$ cat src/rtl/fir_pkg.sv
// Shared types and constants for the FIR-sample UART transmitter.
// The frame is 8N1: one start bit, DATA_BITS data bits, one stop bit.
package fir_pkg;

  typedef enum logic [1:0] {
    IDLE  = 2'd0,
    START = 2'd1,
    DATA  = 2'd2,
    STOP  = 2'd3
  } txState_e;

  localparam int FRAME_BITS = 10;
  localparam int DATA_BITS  = 8;
  localparam int BIT_CNT_W  = 12;
  localparam int BIT_IDX_W  = $clog2(DATA_BITS);

endpackage

$ cat src/rtl/fir_sync_fifo.sv
// Small synchronous FIFO buffering FIR samples ahead of the UART.
// A push on a full FIFO is still accepted when a pop happens on the same edge.
module fir_sync_fifo
  import fir_pkg::*;
#(
  parameter int DEPTH = 4,
  parameter int WIDTH = DATA_BITS
) (
  input  logic             clk_i,
  input  logic             rst_ni,
  input  logic             push_i,
  input  logic [WIDTH-1:0] wdata_i,
  input  logic             pop_i,
  output logic [WIDTH-1:0] rdata_o,
  output logic             full_o,
  output logic             empty_o,
  output logic [3:0]       level_o
);

  localparam int PTR_W = $clog2(DEPTH);

  logic [WIDTH-1:0] mem_q [DEPTH];
  logic [PTR_W-1:0] wrPtr_q, wrPtr_d;
  logic [PTR_W-1:0] rdPtr_q, rdPtr_d;
  logic [3:0]       level_q, level_d;
  logic             pushEn;
  logic             popEn;

  assign full_o  = (level_q == 4'(DEPTH));
  assign empty_o = (level_q == 4'd0);
  assign level_o = level_q;
  assign rdata_o = mem_q[rdPtr_q];

  assign popEn  = pop_i && !empty_o;
  assign pushEn = push_i && (!full_o || popEn);

  always_comb begin
    wrPtr_d = wrPtr_q;
    rdPtr_d = rdPtr_q;
    level_d = level_q;
    if (pushEn) wrPtr_d = wrPtr_q + PTR_W'(1);
    if (popEn)  rdPtr_d = rdPtr_q + PTR_W'(1);
    case ({pushEn, popEn})
      2'b10:   level_d = level_q + 4'd1;
      2'b01:   level_d = level_q - 4'd1;
      default: level_d = level_q;
    endcase
  end

  always_ff @(posedge clk_i or negedge rst_ni) begin
    if (!rst_ni) begin
      wrPtr_q <= '0;
      rdPtr_q <= '0;
      level_q <= '0;
    end else begin
      wrPtr_q <= wrPtr_d;
      rdPtr_q <= rdPtr_d;
      level_q <= level_d;
    end
  end

  // Storage needs no reset: the pointers and level decide what is valid.
  always_ff @(posedge clk_i) begin
    if (pushEn) mem_q[wrPtr_q] <= wdata_i;
  end

endmodule

$ cat src/rtl/fir_uart_tx.sv
// Streams buffered FIR output samples onto an 8N1 UART line.
// tx comes straight from a flop; a frame starts on the edge after a sample lands.
module fir_uart_tx
  import fir_pkg::*;
#(
  parameter int CLKS_PER_BIT = 87,
  parameter int FIFO_DEPTH   = 4
) (
  input  logic       clk,
  input  logic       rst_n,
  input  logic [7:0] sample_in,
  input  logic       sample_valid,
  input  logic       ovf_clr,
  output logic       tx,
  output logic       busy,
  output logic       overflow,
  output logic [3:0] fifo_level
);

  localparam logic [BIT_CNT_W-1:0] CNT_LAST = BIT_CNT_W'(CLKS_PER_BIT - 1);
  localparam logic [BIT_IDX_W-1:0] IDX_LAST = BIT_IDX_W'(DATA_BITS - 1);

  txState_e               state_q, state_d;
  logic [BIT_CNT_W-1:0]   cnt_q, cnt_d;
  logic [BIT_IDX_W-1:0]   bitIdx_q, bitIdx_d;
  logic [DATA_BITS-1:0]   shift_q, shift_d;
  logic                   tx_q, tx_d;
  logic                   overflow_q, overflow_d;
  logic                   pop;
  logic                   bitEnd;
  logic                   drop;
  logic [DATA_BITS-1:0]   fifoHead;
  logic                   fifoFull;
  logic                   fifoEmpty;

  fir_sync_fifo #(
    .DEPTH (FIFO_DEPTH),
    .WIDTH (DATA_BITS)
  ) u_fifo (
    .clk_i   (clk),
    .rst_ni  (rst_n),
    .push_i  (sample_valid),
    .wdata_i (sample_in),
    .pop_i   (pop),
    .rdata_o (fifoHead),
    .full_o  (fifoFull),
    .empty_o (fifoEmpty),
    .level_o (fifo_level)
  );

  assign bitEnd = (cnt_q == CNT_LAST);
  assign drop   = sample_valid && fifoFull && !pop;

  always_comb begin
    state_d  = state_q;
    cnt_d    = cnt_q;
    bitIdx_d = bitIdx_q;
    shift_d  = shift_q;
    tx_d     = tx_q;
    pop      = 1'b0;
    case (state_q)
      IDLE: begin
        cnt_d    = '0;
        bitIdx_d = '0;
        tx_d     = 1'b1;
        if (!fifoEmpty) begin
          pop     = 1'b1;
          shift_d = fifoHead;
          tx_d    = 1'b0;
          state_d = START;
        end
      end
      START: begin
        if (bitEnd) begin
          cnt_d   = '0;
          tx_d    = shift_q[0];
          shift_d = {1'b1, shift_q[DATA_BITS-1:1]};
          state_d = DATA;
        end else begin
          cnt_d = cnt_q + BIT_CNT_W'(1);
        end
      end
      DATA: begin
        if (bitEnd) begin
          cnt_d = '0;
          // shift_q[0] already holds the next bit, so it can be loaded into tx directly.
          if (bitIdx_q == IDX_LAST) begin
            bitIdx_d = '0;
            tx_d     = 1'b1;
            state_d  = STOP;
          end else begin
            bitIdx_d = bitIdx_q + BIT_IDX_W'(1);
            tx_d     = shift_q[0];
            shift_d  = {1'b1, shift_q[DATA_BITS-1:1]};
          end
        end else begin
          cnt_d = cnt_q + BIT_CNT_W'(1);
        end
      end
      STOP: begin
        if (bitEnd) begin
          cnt_d   = '0;
          state_d = IDLE;
        end else begin
          cnt_d = cnt_q + BIT_CNT_W'(1);
        end
      end
      default: begin
        state_d = IDLE;
        tx_d    = 1'b1;
      end
    endcase
  end

  // A drop on the same edge as ovf_clr keeps the flag set.
  assign overflow_d = drop || (overflow_q && !ovf_clr);

  always_ff @(posedge clk or negedge rst_n) begin
    if (!rst_n) begin
      state_q    <= IDLE;
      cnt_q      <= '0;
      bitIdx_q   <= '0;
      shift_q    <= '0;
      tx_q       <= 1'b1;
      overflow_q <= 1'b0;
    end else begin
      state_q    <= state_d;
      cnt_q      <= cnt_d;
      bitIdx_q   <= bitIdx_d;
      shift_q    <= shift_d;
      tx_q       <= tx_d;
      overflow_q <= overflow_d;
    end
  end

  assign tx       = tx_q;
  assign busy     = (state_q != IDLE);
  assign overflow = overflow_q;

endmodule

$ cat config.mk
export PLATFORM = ihp-sg13g2
export DESIGN_NAME = fir_uart_tx
export DESIGN_NICKNAME = d
export VERILOG_FILES = /design/src/rtl/fir_pkg.sv /design/src/rtl/fir_sync_fifo.sv /design/src/rtl/fir_uart_tx.sv
export SDC_FILE = /design/constraint.sdc
export NUM_CORES = 1
export LEC_CHECK = 0
export CORE_ASPECT_RATIO = 1.2
export CORE_MARGIN = 20
export CORE_UTILIZATION = 52
export DETAILED_ROUTE_END_ITERATION = 7
export DONT_BUFFER_PORTS = 1
export PLACE_DENSITY = 0.71
export SLEW_MARGIN = 20
export SYNTH_ARGS = -nofsm -noshare
export SYNTH_HDL_FRONTEND = slang
export SYNTH_SLANG_ARGS = --single-unit
$ cat constraint.sdc
create_clock -name clk -period 1.99 [get_ports clk]
set_clock_uncertainty 0.05 [all_clocks]
set_input_delay 0.398 -clock clk [delete_from_list [all_inputs] [get_ports clk]]
set_output_delay 0.398 -clock clk [all_outputs]
set_load 0.01 [all_outputs]
==> qor.txt, run 1 <==
Vias in the first global route = 2,073
Die Width = 137 um
# nets final = 317
Cell count after synthesis = 254
Initial Util = 55.1%
Initial antenna violation count = 0
Largest family of logic cells by synthesized area = multiplexers
Worst EP arrival = 1640 ps
Relative slew margins = 83.3%
IO Port Bufs = 0
P per Cell Area = 753 nW/um2
Ports = 19
CTS clk-pin slew, worst paths = 30 ps
Synth top area cells = dfrbpq_1, mux2_1, mux4_1, xnor2_1, nor2_1
Syn avg cell area = 22.9 um2
Clk Latency, worst-skew pair = 330 ps
Core area = 10,600 um2
Final setup TNS = 0 ps
#FFs+latches synth = 67
Hpwl dp = 5670 um
Cts hold-fix bufs = 0
Static Leakage = 295 nW
Critical R2R Capture = shift_q[3]
Status = finished, violations left
WL Metal3 = 3270 um
Post-layout min period = 1480 ps
Sequential share of power = 59.1%
Clk network pwr share = 20.6%
Xor-xnor portion of the synthesized cell area = 4.48%
Fmax = 677 MHz
Worst path required time = 2150 ps
CTS tree = done
Crit Path Max Fanout = 8
Fin. max-slew vios = 0
Sw Share = 20.6%
Count leader, synth = dfrbpq_1
Reg2Reg Depth = 6
Startpoint types = register
# Taps = 0
Ys flop type = dfrbpq_1
Multiplexer share of the synthesized area = 21.1%
Via count = 1,935
# setup viols final = 0
Rows = 29
Netlist cell types = 31
PostCTS Resize Cnt = 0
Worst r2r src = cnt_q[0]
Fill cells = 513
Metal4 wire len = 202 um
Root Driver = buf_4
Int Pwr = 0.00388 W
Area of the multi-input gates = 2380 um2
Yosys top cell area share = 56.3%
Drt pass-1 iters = 4
Simple-gate share of the synthesized area = 12.2%
Max-fanout violation count = 1
Mapped cell area = 5830 um2
Worst-Margin Slew = 419 ps
Ant diodes = 0
Sink Count = 67
First-pass GRT wire length = 13,100 um
Global router's overall resource usage = 5.70%
Final core utilization = 61.3%
HP Class = in2async
Violated checks = fanout limit
Max cap viols = 0
Crit. End Element = register
Combinational cell fraction of total power = 20.4%
Peak VDD IR = 8.22 mV
Post-route ant nets = 0
Die area = 21,300 um2
P&R area growth vs syn = 11.3%
Tcrit/Tclk final = 74.2%
Post-synthesis sequential area ratio = 56.3%
RSZ-0062 raised after global routing = no
WL per Instance = 25.6 um
Residual DRC = 0
Share of cells above drive strength 1 = 7.28%
Kind of critical path = reg2reg
Via density = 6.12
Min Hold Slack = 121 ps
R2R setup slack = 510 ps
Top post-synthesis cells by count = dfrbpq_1, mux2_1, nor2_1
CTS max path bufs = 2
Die H = 156 um
CTS buffer count = 17
Post-CTS Setup Repair Bufs = 0
Switch Pwr = 0.00101 W
Largest net degree at the start of global routing = 36
Fin. Hold Viols = 0
Register area = 3280 um2
Remaining Overflow, GRT = 0
Placer Congestion = 0.470
Routed length on Metal2 = 4630 um
Compound-Gate Fraction of Synth Area = 3.05%
Synth warnings = 1
H-tree depth = 4
Initial DRC count = 129
Total wire length = 8100 um
Yosys top cell by area = dfrbpq_1
-- metrics by stage --
stage / setup slack, ps / total power [W] / cells / instance area [um2]
2_1_floorplan: 783 / 0.00369 / 285 / 6050
3_3_place_gp: 530 / 0.00388 / 286 / 6020
3_5_place_dp: 523 / 0.00390 / 286 / 6020
4_1_cts: 486 / 0.00493 / 316 / 6490
5_1_grt: 379 / 0.00511 / 316 / 6490
6_report: 513 / 0.00488 / 316 / 6490
-- power groups by stage --
stage | Combinational (W) | Clock (W) | Sequential, W
global route | 0.00109 | 0.00108 | 0.00294
global placement | 0.000986 | 0 | 0.00289
CTS | 0.00101 | 0.00103 | 0.00289
detailed placement | 0.000996 | 0 | 0.00291
floorplan | 0.000906 | 0 | 0.00279
finish | 0.000994 | 0.00100 | 0.00288
-- routing by layer --
layer,share of wire [%],GRT usage (%),vias to the layer above
Metal5,0,0,-
Metal3,40,8.40,26
Metal2,57,15.1,854
Metal1,-,-,1055
Metal4,2.5,0,0
-- cell families after synthesis --
logic type,Yosys count
AO/OA/AOI/OAI,17
XOR/XNOR,18
buffers and inverters,19
flip-flops,67
multiplexers,59
other,1
AND/OR/NAND/NOR,73
-- layout by cell type, fill, tap and decap left out, types with 3 or more instances in the layout --
cell type  netlist  final
inv_1            9     22
nor3_1           4      4
buf_1            4     11
nor4_1           3      3
nand3_1          7      7
xor2_1           6      6
a21oi_1          4      4
o21ai_1          8      8
nand2b_1         3      3
nor2b_1          4      4
tiehi            1     32
xnor2_1         12     12
dfrbpq_1        67     67
a221oi_1         3      3
and2_1           3      3
nand2_1         10     10
buf_8            1     16
and4_1           5      5
nand4_1          6      6
nor2_1          19     19
mux2_1          51     51
mux4_1           8      8
-- worst max-delay path by stage --
| stage | endpoint | slack [ps] | cells after the start | startpoint |
|---|---|---|---|---|
| floorplan | shift_q[7] | 780 | 6 | cnt_q[6] |
| global placement | shift_q[5] | 530 | 6 | cnt_q[6] |
| detailed placement | shift_q[3] | 520 | 6 | cnt_q[6] |
| CTS | shift_q[3] | 490 | 6 | cnt_q[0] |
| global route | shift_q[3] | 380 | 6 | cnt_q[0] |
| finish | shift_q[3] | 510 | 6 | cnt_q[0] |
-- critical path: stages (launching register included) --
cell      delay, ps
dfrbpq_1        230
nor4_2          190
nand3_1         100
buf_1           160
a221oi_1        170
buf_1           240
mux2_1          210
-- state kept, by name, summed over array words and instances, names as in the netlist --
signal and flops:
u_fifo.level_o 4, cnt_q 12, u_fifo.mem_q 32, shift_q 8, u_fifo.rdPtr_q 2, bitIdx_q 3
tx 1, overflow 1, state_q 2, u_fifo.wrPtr_q 2
-- layout make-up --
| cell class | instances | share of cell area [%] |
|---|---|---|
| flip-flops and latches | 67 | 50.6 |
| multi-input cells | 167 | 36.7 |
| clock buffers | 17 | 6.04 |
| repair buffers | 11 | 1.23 |
| clock inverters | 13 | 1.09 |
| inverters | 9 | 0.755 |
| tie cells | 32 | 3.58 |
Power figures use the tool's default switching activity.
==> inputs of run 2 (changes only) <==
ABC_AREA = 1   (was unset)
PLACE_DENSITY = 0.74   (was 0.71)
clock period = 1.23 ns   (was 1.99 ns; I/O delays follow)
==> run 2 against run 1 <==
Effect of this change:
- the flow finishes with violations (fanout limit, setup timing)
- setup slack got worse by 530 ps
- sequential share of layout area down 4.8 points
- highest routed layer unchanged
- critical path depth up 6
- clock power increased by 63%
- die area is 1.6% higher
- critical endpoint is now u_fifo.level_o[2]
- first-iteration DRC count fell by 7.0%
- count of clock-buffer cells in the layout stayed put
- worst hold slack got worse by 99 ps
- non-clock buffer count grew 49
- cell count increased by 57%
==> qor.txt, run 2 <==
Crit-path most repeated cell = nand2_2
Root Driver = buf_4
Die Width = 138 um
Global router's overall resource usage = 6.23%
Metal2 GRT Util = 17.1%
Combinational cell fraction of total power = 17.1%
# Taps = 0
Ys flop type = dfrbpq_1
Top reg by flops = u_fifo.mem_q
Ports = 19
Relative slew margins = 92.4%
Hpwl dp = 7020 um
Reg2Reg Depth = 12
Final core utilization = 65.0%
Sw Share = 22.3%
Min Hold Slack = 22.2 ps
Most frequent cells in the layout = o21ai_1, inv_1, dfrbpq_1, nand2_1, buf_1
Critical-path cell list = inv_4, nand2_2, nor2_2, nand2_2, nand2_2, nand3_1, buf_1, a21oi_2, nor2_2, nand2_2, nand2_2, o21ai_1
Commonest non-fill, non-tap cell in the layout = o21ai_1
Largest net degree at the start of global routing = 36
HP Class = in2reg
Int Pwr = 0.00523 W
Post-layout min period = 1250 ps
# nets final = 497
Fmax = 801 MHz
Grt peak-use layer = Metal2
Switch Pwr = 0.00150 W
Sequential share of power = 58.6%
Count leader, synth = o21ai_1
Metal3 usage = 8.96%
Setup ws final = -19.2 ps
Netlist cell types = 28
Static Leakage = 280 nW
WL per Instance = 19.3 um
Worst r2r src = u_fifo.level_o[1]
Crit Path Max Fanout = 6
Crit. End Element = register
RSZ-0062 raised after global routing = yes
Critical R2R Capture = u_fifo.level_o[2]
Clk Latency, worst-skew pair = 330 ps
CTS buffer count = 17
Rows = 30
Residual DRC = 0
Sink Count = 67
Metal4 Usage GRT = 0%
Max-fanout violation count = 2
R2R setup slack = -20 ps
Core area = 11,000 um2
Buf/Inv on CP = 2
Cell count after synthesis = 387
Initial Util = 53.9%
Max reg flops = 32
Fin. Hold Viols = 0
Fin. max-slew vios = 0
Worst-Margin Slew = 192 ps
Yosys top cell area share = 55.1%
Kind of critical path = reg2reg
CTS max path bufs = 2
Placer Congestion = 0.492
Die area = 21,700 um2
P per Cell Area = 936 nW/um2
Synth top area cells = dfrbpq_1, o21ai_1, nand2_1, inv_1, a21oi_1
Vias in the first global route = 2,628
Worst EP arrival = 1400 ps
# setup viols final = 2
Synth warnings = 1
Via count = 2,715
Max cap viols = 0
Syn avg cell area = 15.4 um2
First-pass GRT wire length = 15,100 um
Drt pass-1 iters = 4
CTS clk-pin slew, worst paths = 30 ps
Worst path required time = 1380 ps
Peak VDD IR = 7.07 mV
Share of cells above drive strength 1 = 14.9%
Yosys top cell by area = dfrbpq_1
Total wire length = 9560 um
Biggest regs = u_fifo.mem_q (32), cnt_q (12), shift_q (8)
Remaining Overflow, GRT = 0
#FFs+latches synth = 67
Initial antenna violation count = 0
Critical Path End = u_fifo.level_o[2]
Status = finished, violations left
Post-synthesis sequential area ratio = 55.1%
Top Family by Delay on Critical Path = simple AND/OR/NAND/NOR gates
Post-route ant nets = 0
P&R area growth vs syn = 20.6%
Ant diodes = 0
Startpoint types = register
Die H = 157 um
Tcrit/Tclk final = 102%
Clk network pwr share = 24.3%
Top post-synthesis cells by count = o21ai_1, dfrbpq_1, nand2_1
Crit path depth = 12
Initial DRC count = 120
Via density = 5.47
IO Port Bufs = 0
Violated checks = fanout limit, setup timing
Mapped cell area = 5960 um2
Worst stage delay on the critical path = 200 ps
H-tree depth = 4
Critical Path Source = u_fifo.level_o[1]
Slowest cell on the critical path = dfrbpq_2
CTS tree = done
run 2: worst reg2reg max path: cells and delay by family (launching register included):
kind	cells	stage delay, ps
flops	1	200
buf+inv	2	140
simple gates	8	550
compound gates	2	170
run 2: area by class of cell:
| cell class | instances | area [um2] |
|---|---|---|
| repair buffers | 60 | 608 |
| flip-flops and latches | 67 | 3290 |
| multi-input cells | 246 | 2240 |
| clock buffers | 17 | 392 |
| tie cells | 32 | 232 |
| fillers | 569 | 3860 |
| inverters | 61 | 350 |
| clock inverters | 13 | 70.8 |
run 2: worst min path at each step:
| stage | from | end | slack (ps) | cells past startpoint |
|---|---|---|---|---|
| 2_1_floorplan | cnt_q[0] | cnt_q[0] | 210 | 1 |
| 6_report | sample_in[1] | u_fifo.mem_q[2][1] | 20 | 2 |
| 5_1_grt | sample_in[0] | u_fifo.mem_q[3][0] | 8 | 2 |
| 3_5_place_dp | u_fifo.wrPtr_q[0] | u_fifo.wrPtr_q[0] | 220 | 1 |
| 4_1_cts | rst_n | u_fifo.level_o[2] | -30 | 0 |
| 3_3_place_gp | cnt_q[0] | cnt_q[0] | 220 | 1 |
run 2: per-stage QoR:
step	cells	setup TNS, ps	worst slack [ps]	power (W)	area, um2
after floorplan	418	0	40.8	0.00465	6190
after global placement	447	0	32.4	0.00493	6430
after detailed placement	447	-5.14	-4.84	0.00500	6430
after CTS	479	0	0.814	0.00665	6930
after global routing	496	-753	-121	0.00703	7190
final	496	-33.5	-19.2	0.00673	7190
run 2: power groups by stage:
stage / Clock (W) / Sequential [W] / Combinational [W]
after detailed placement: 0 / 0.00396 / 0.00103
final: 0.00163 / 0.00395 / 0.00115
after CTS: 0.00166 / 0.00393 / 0.00106
after global placement: 0 / 0.00394 / 0.000991
after floorplan: 0 / 0.00393 / 0.000719
after global routing: 0.00176 / 0.00399 / 0.00129
run 2: logic make-up (layout without fill, tap and decap cells):
logic type	Yosys count	after routing	share of synthesized area [%]
AOI/OAI and AO/OA	100	100	15.5
xor gates and xnor gates	6	6	1.46
buffers and inverters	73	151	7.85
DFF	67	67	55.1
muxes	1	1	0.304
other	1	32	0.122
and+or+nand+nor	139	139	19.7
run 2: metal layers:
metal | routed length, um | vias to the layer above
Metal5 | 0 | -
Metal4 | 181 | 0
Metal2 | 5700 | 1194
Metal3 | 3680 | 40
Metal1 | - | 1481
run 2: repair_timing:
| action | CTS | global route |
|---|---|---|
| pin swaps | 0 | 15 |
| gates resized for setup | 4 | 22 |
| hold buffers | 2 | 1 |
| setup endpoints to repair | 4 | 43 |
| gates cloned | 0 | 0 |
| setup buffers | 0 | 16 |
| hold endpoints to repair | 36 | 35 |
==> inputs of run 3 (changes only) <==
PLACE_DENSITY = 0.73   (was 0.74)
==> run 3 against run 2 <==
Effect of this change:
- the run still ends with fanout limit, setup timing unresolved
- via count decreased by 0.52%
- critical path type unchanged
- non-clock buffer count is 1 lower
- count of clock-buffer cells in the layout is the same
- flip-flop and latch count unchanged
- register-to-register slack about the same
- first-iteration DRC count is 8.3% higher
- die area unchanged
- global-route usage up 0.16 points
- routed wire length fell by 0.36%
- total power fell by 0.42%
- worst hold slack worse by 2.7 ps
- highest routed layer unchanged
- critical path depth down 2
==> qor.txt, run 3 (synthesis results as in run 2) <==
Ant diodes = 0
Fin. Hold Viols = 0
Initial DRC count = 130
P per Cell Area = 925 nW/um2
WL per Instance = 19.2 um
Relative slew margins = 92.4%
Die H = 157 um
Post-Place Setup Slack = -16.9 ps
Startpoint types = register
CTS buffer count = 17
Crit. End Element = register
Register area = 3290 um2
Most frequent cells in the layout = o21ai_1, inv_1, dfrbpq_1, nand2_1, buf_1
Status = finished, violations left
Area of the multi-input gates = 2290 um2
Global router's overall resource usage = 6.39%
Crit-path most repeated cell = nand2_2
Routed length on Metal2 = 5660 um
Fill cells = 557
Buf/Inv on CP = 2
H-tree depth = 4
Placer Congestion = 0.478
Critical-path cell list = inv_2, nand2_2, nor3_2, and3_2, nand2b_2, nand2_2, nor2_2, buf_8, nand2_2, o21ai_1
Tcrit/Tclk final = 101%
Fmax = 805 MHz
Max-fanout violation count = 2
# Taps = 0
Via count = 2,701
Placed Instance Area = 6490 um2
HP Class = in2reg
Clk Latency, worst-skew pair = 330 ps
CTS clk-pin slew, worst paths = 30 ps
Total wire length = 9530 um
Largest net degree at the start of global routing = 36
Sink Count = 67
Root Driver = buf_4
P&R area growth vs syn = 21.6%
Drt pass-1 iters = 4
Ports = 19
Worst path required time = 1380 ps
Post-Layout Cell Count = 495
Core area = 11,000 um2
Design area = 7240 um2
Worst EP arrival = 1390 ps
Max cap viols = 0
Worst stage delay on the critical path = 200 ps
Initial Util = 53.9%
Die Width = 138 um
Worst-Margin Slew = 192 ps
CTS tree = done
Residual DRC = 0
Die area = 21,700 um2
Rows = 30
Slowest cell on the critical path = dfrbpq_2
Post-layout min period = 1240 ps
Top Family by Delay on Critical Path = simple AND/OR/NAND/NOR gates
Peak VDD IR = 10.4 mV
Final setup TNS = -23.6 ps
RSZ-0062 raised after global routing = yes
Commonest non-fill, non-tap cell in the layout = o21ai_1
IO Port Bufs = 0
Metal4 wire len = 221 um
Max reg flops = 32
Remaining Overflow, GRT = 0
Via density = 5.46
Crit Path Max Fanout = 6
Fin. max-slew vios = 0
WL Metal3 = 3650 um
Initial antenna violation count = 0
# nets final = 496
Share of cells above drive strength 1 = 18.4%
Biggest regs = u_fifo.mem_q (32), cnt_q (12), shift_q (8)
Placed Instances = 454
Violated checks = fanout limit, setup timing
Post-route ant nets = 0
Final core utilization = 65.6%
# setup viols final = 4
Vias in the first global route = 2,702
Hpwl dp = 7090 um
CTS max path bufs = 2
Top reg by flops = u_fifo.mem_q
Kind of critical path = reg2reg
Static Leakage = 282 nW
First-pass GRT wire length = 15,500 um
Setup ws final = -11.8 ps
==> run 3: cell types whose count changed in the layout (fill, tap and decap cells not counted), moves of 2 or more <==
cell / before / now
buf_2: 3 / 8
inv_2: 1 / 3
nand2_2: 19 / 26
nand2_1: 54 / 47
buf_1: 45 / 39
==> run 3: timing repair <==
action	CTS	global route
hold buffers	2	1
setup buffers	1	8
setup endpoints to repair	9	39
endpoints found under the hold margin	36	35
pin swaps	1	12
cloned	0	0
gates resized for setup	3	31
==> run 3: power by group <==
part           total, W  switching [W]  internal, W
Combinational   0.00113       0.000659     0.000469
Clock           0.00162       0.000613      0.00101
Sequential      0.00395       0.000211      0.00374
==> run 3: final cells by class <==
cell class	count	area share (%)
clock inverter	13	0.977
tie	32	3.21
multi-input combinational	246	31.6
timing repair buffer	59	8.54
clock buffer	17	5.41
inverter	61	4.81
sequential	67	45.4
==> run 3: worst reg2reg max path: cells and delay by family (launching register included) <==
family          cells  stage delay (ps)
simple gates        7              660
flops               1              200
buf+inv             2              160
compound gates      1               40
==> run 3: routing by layer <==
metal	global-route usage, %	vias to the layer above	share of wire [%]
Metal5	0	-	0
Metal4	0	0	2.3
Metal3	8.51	38	38
Metal2	18.5	1190	59
Metal1	-	1473	-
==> run 3: path summary, 6_finish.rpt <==
| kind | start | end | slack (ps) | cells past startpoint |
|---|---|---|---|---|
| max | cnt_q[0] | shift_q[4] | -10 | 10 |
| max in group asynchronous | rst_n | shift_q[1] | 1030 | 1 |
| min | sample_valid | u_fifo.wrPtr_q[0] | 20 | 2 |
| min in group asynchronous | rst_n | u_fifo.level_o[0] | 70 | 1 |
| min reg2reg | u_fifo.wrPtr_q[0] | u_fifo.wrPtr_q[0] | 230 | 1 |
| max reg2reg | cnt_q[0] | shift_q[4] | -10 | 10 |
==> run 3: metrics by stage <==
| step | hold slack (ps) | power [W] |
|---|---|---|
| final | 19.5 | 0.00670 |
| after global routing | 6.08 | 0.00703 |
| after detailed placement | 230 | 0.00501 |
| after floorplan | 208 | 0.00465 |
| after CTS | -30.2 | 0.00666 |
| after global placement | 222 | 0.00496 |
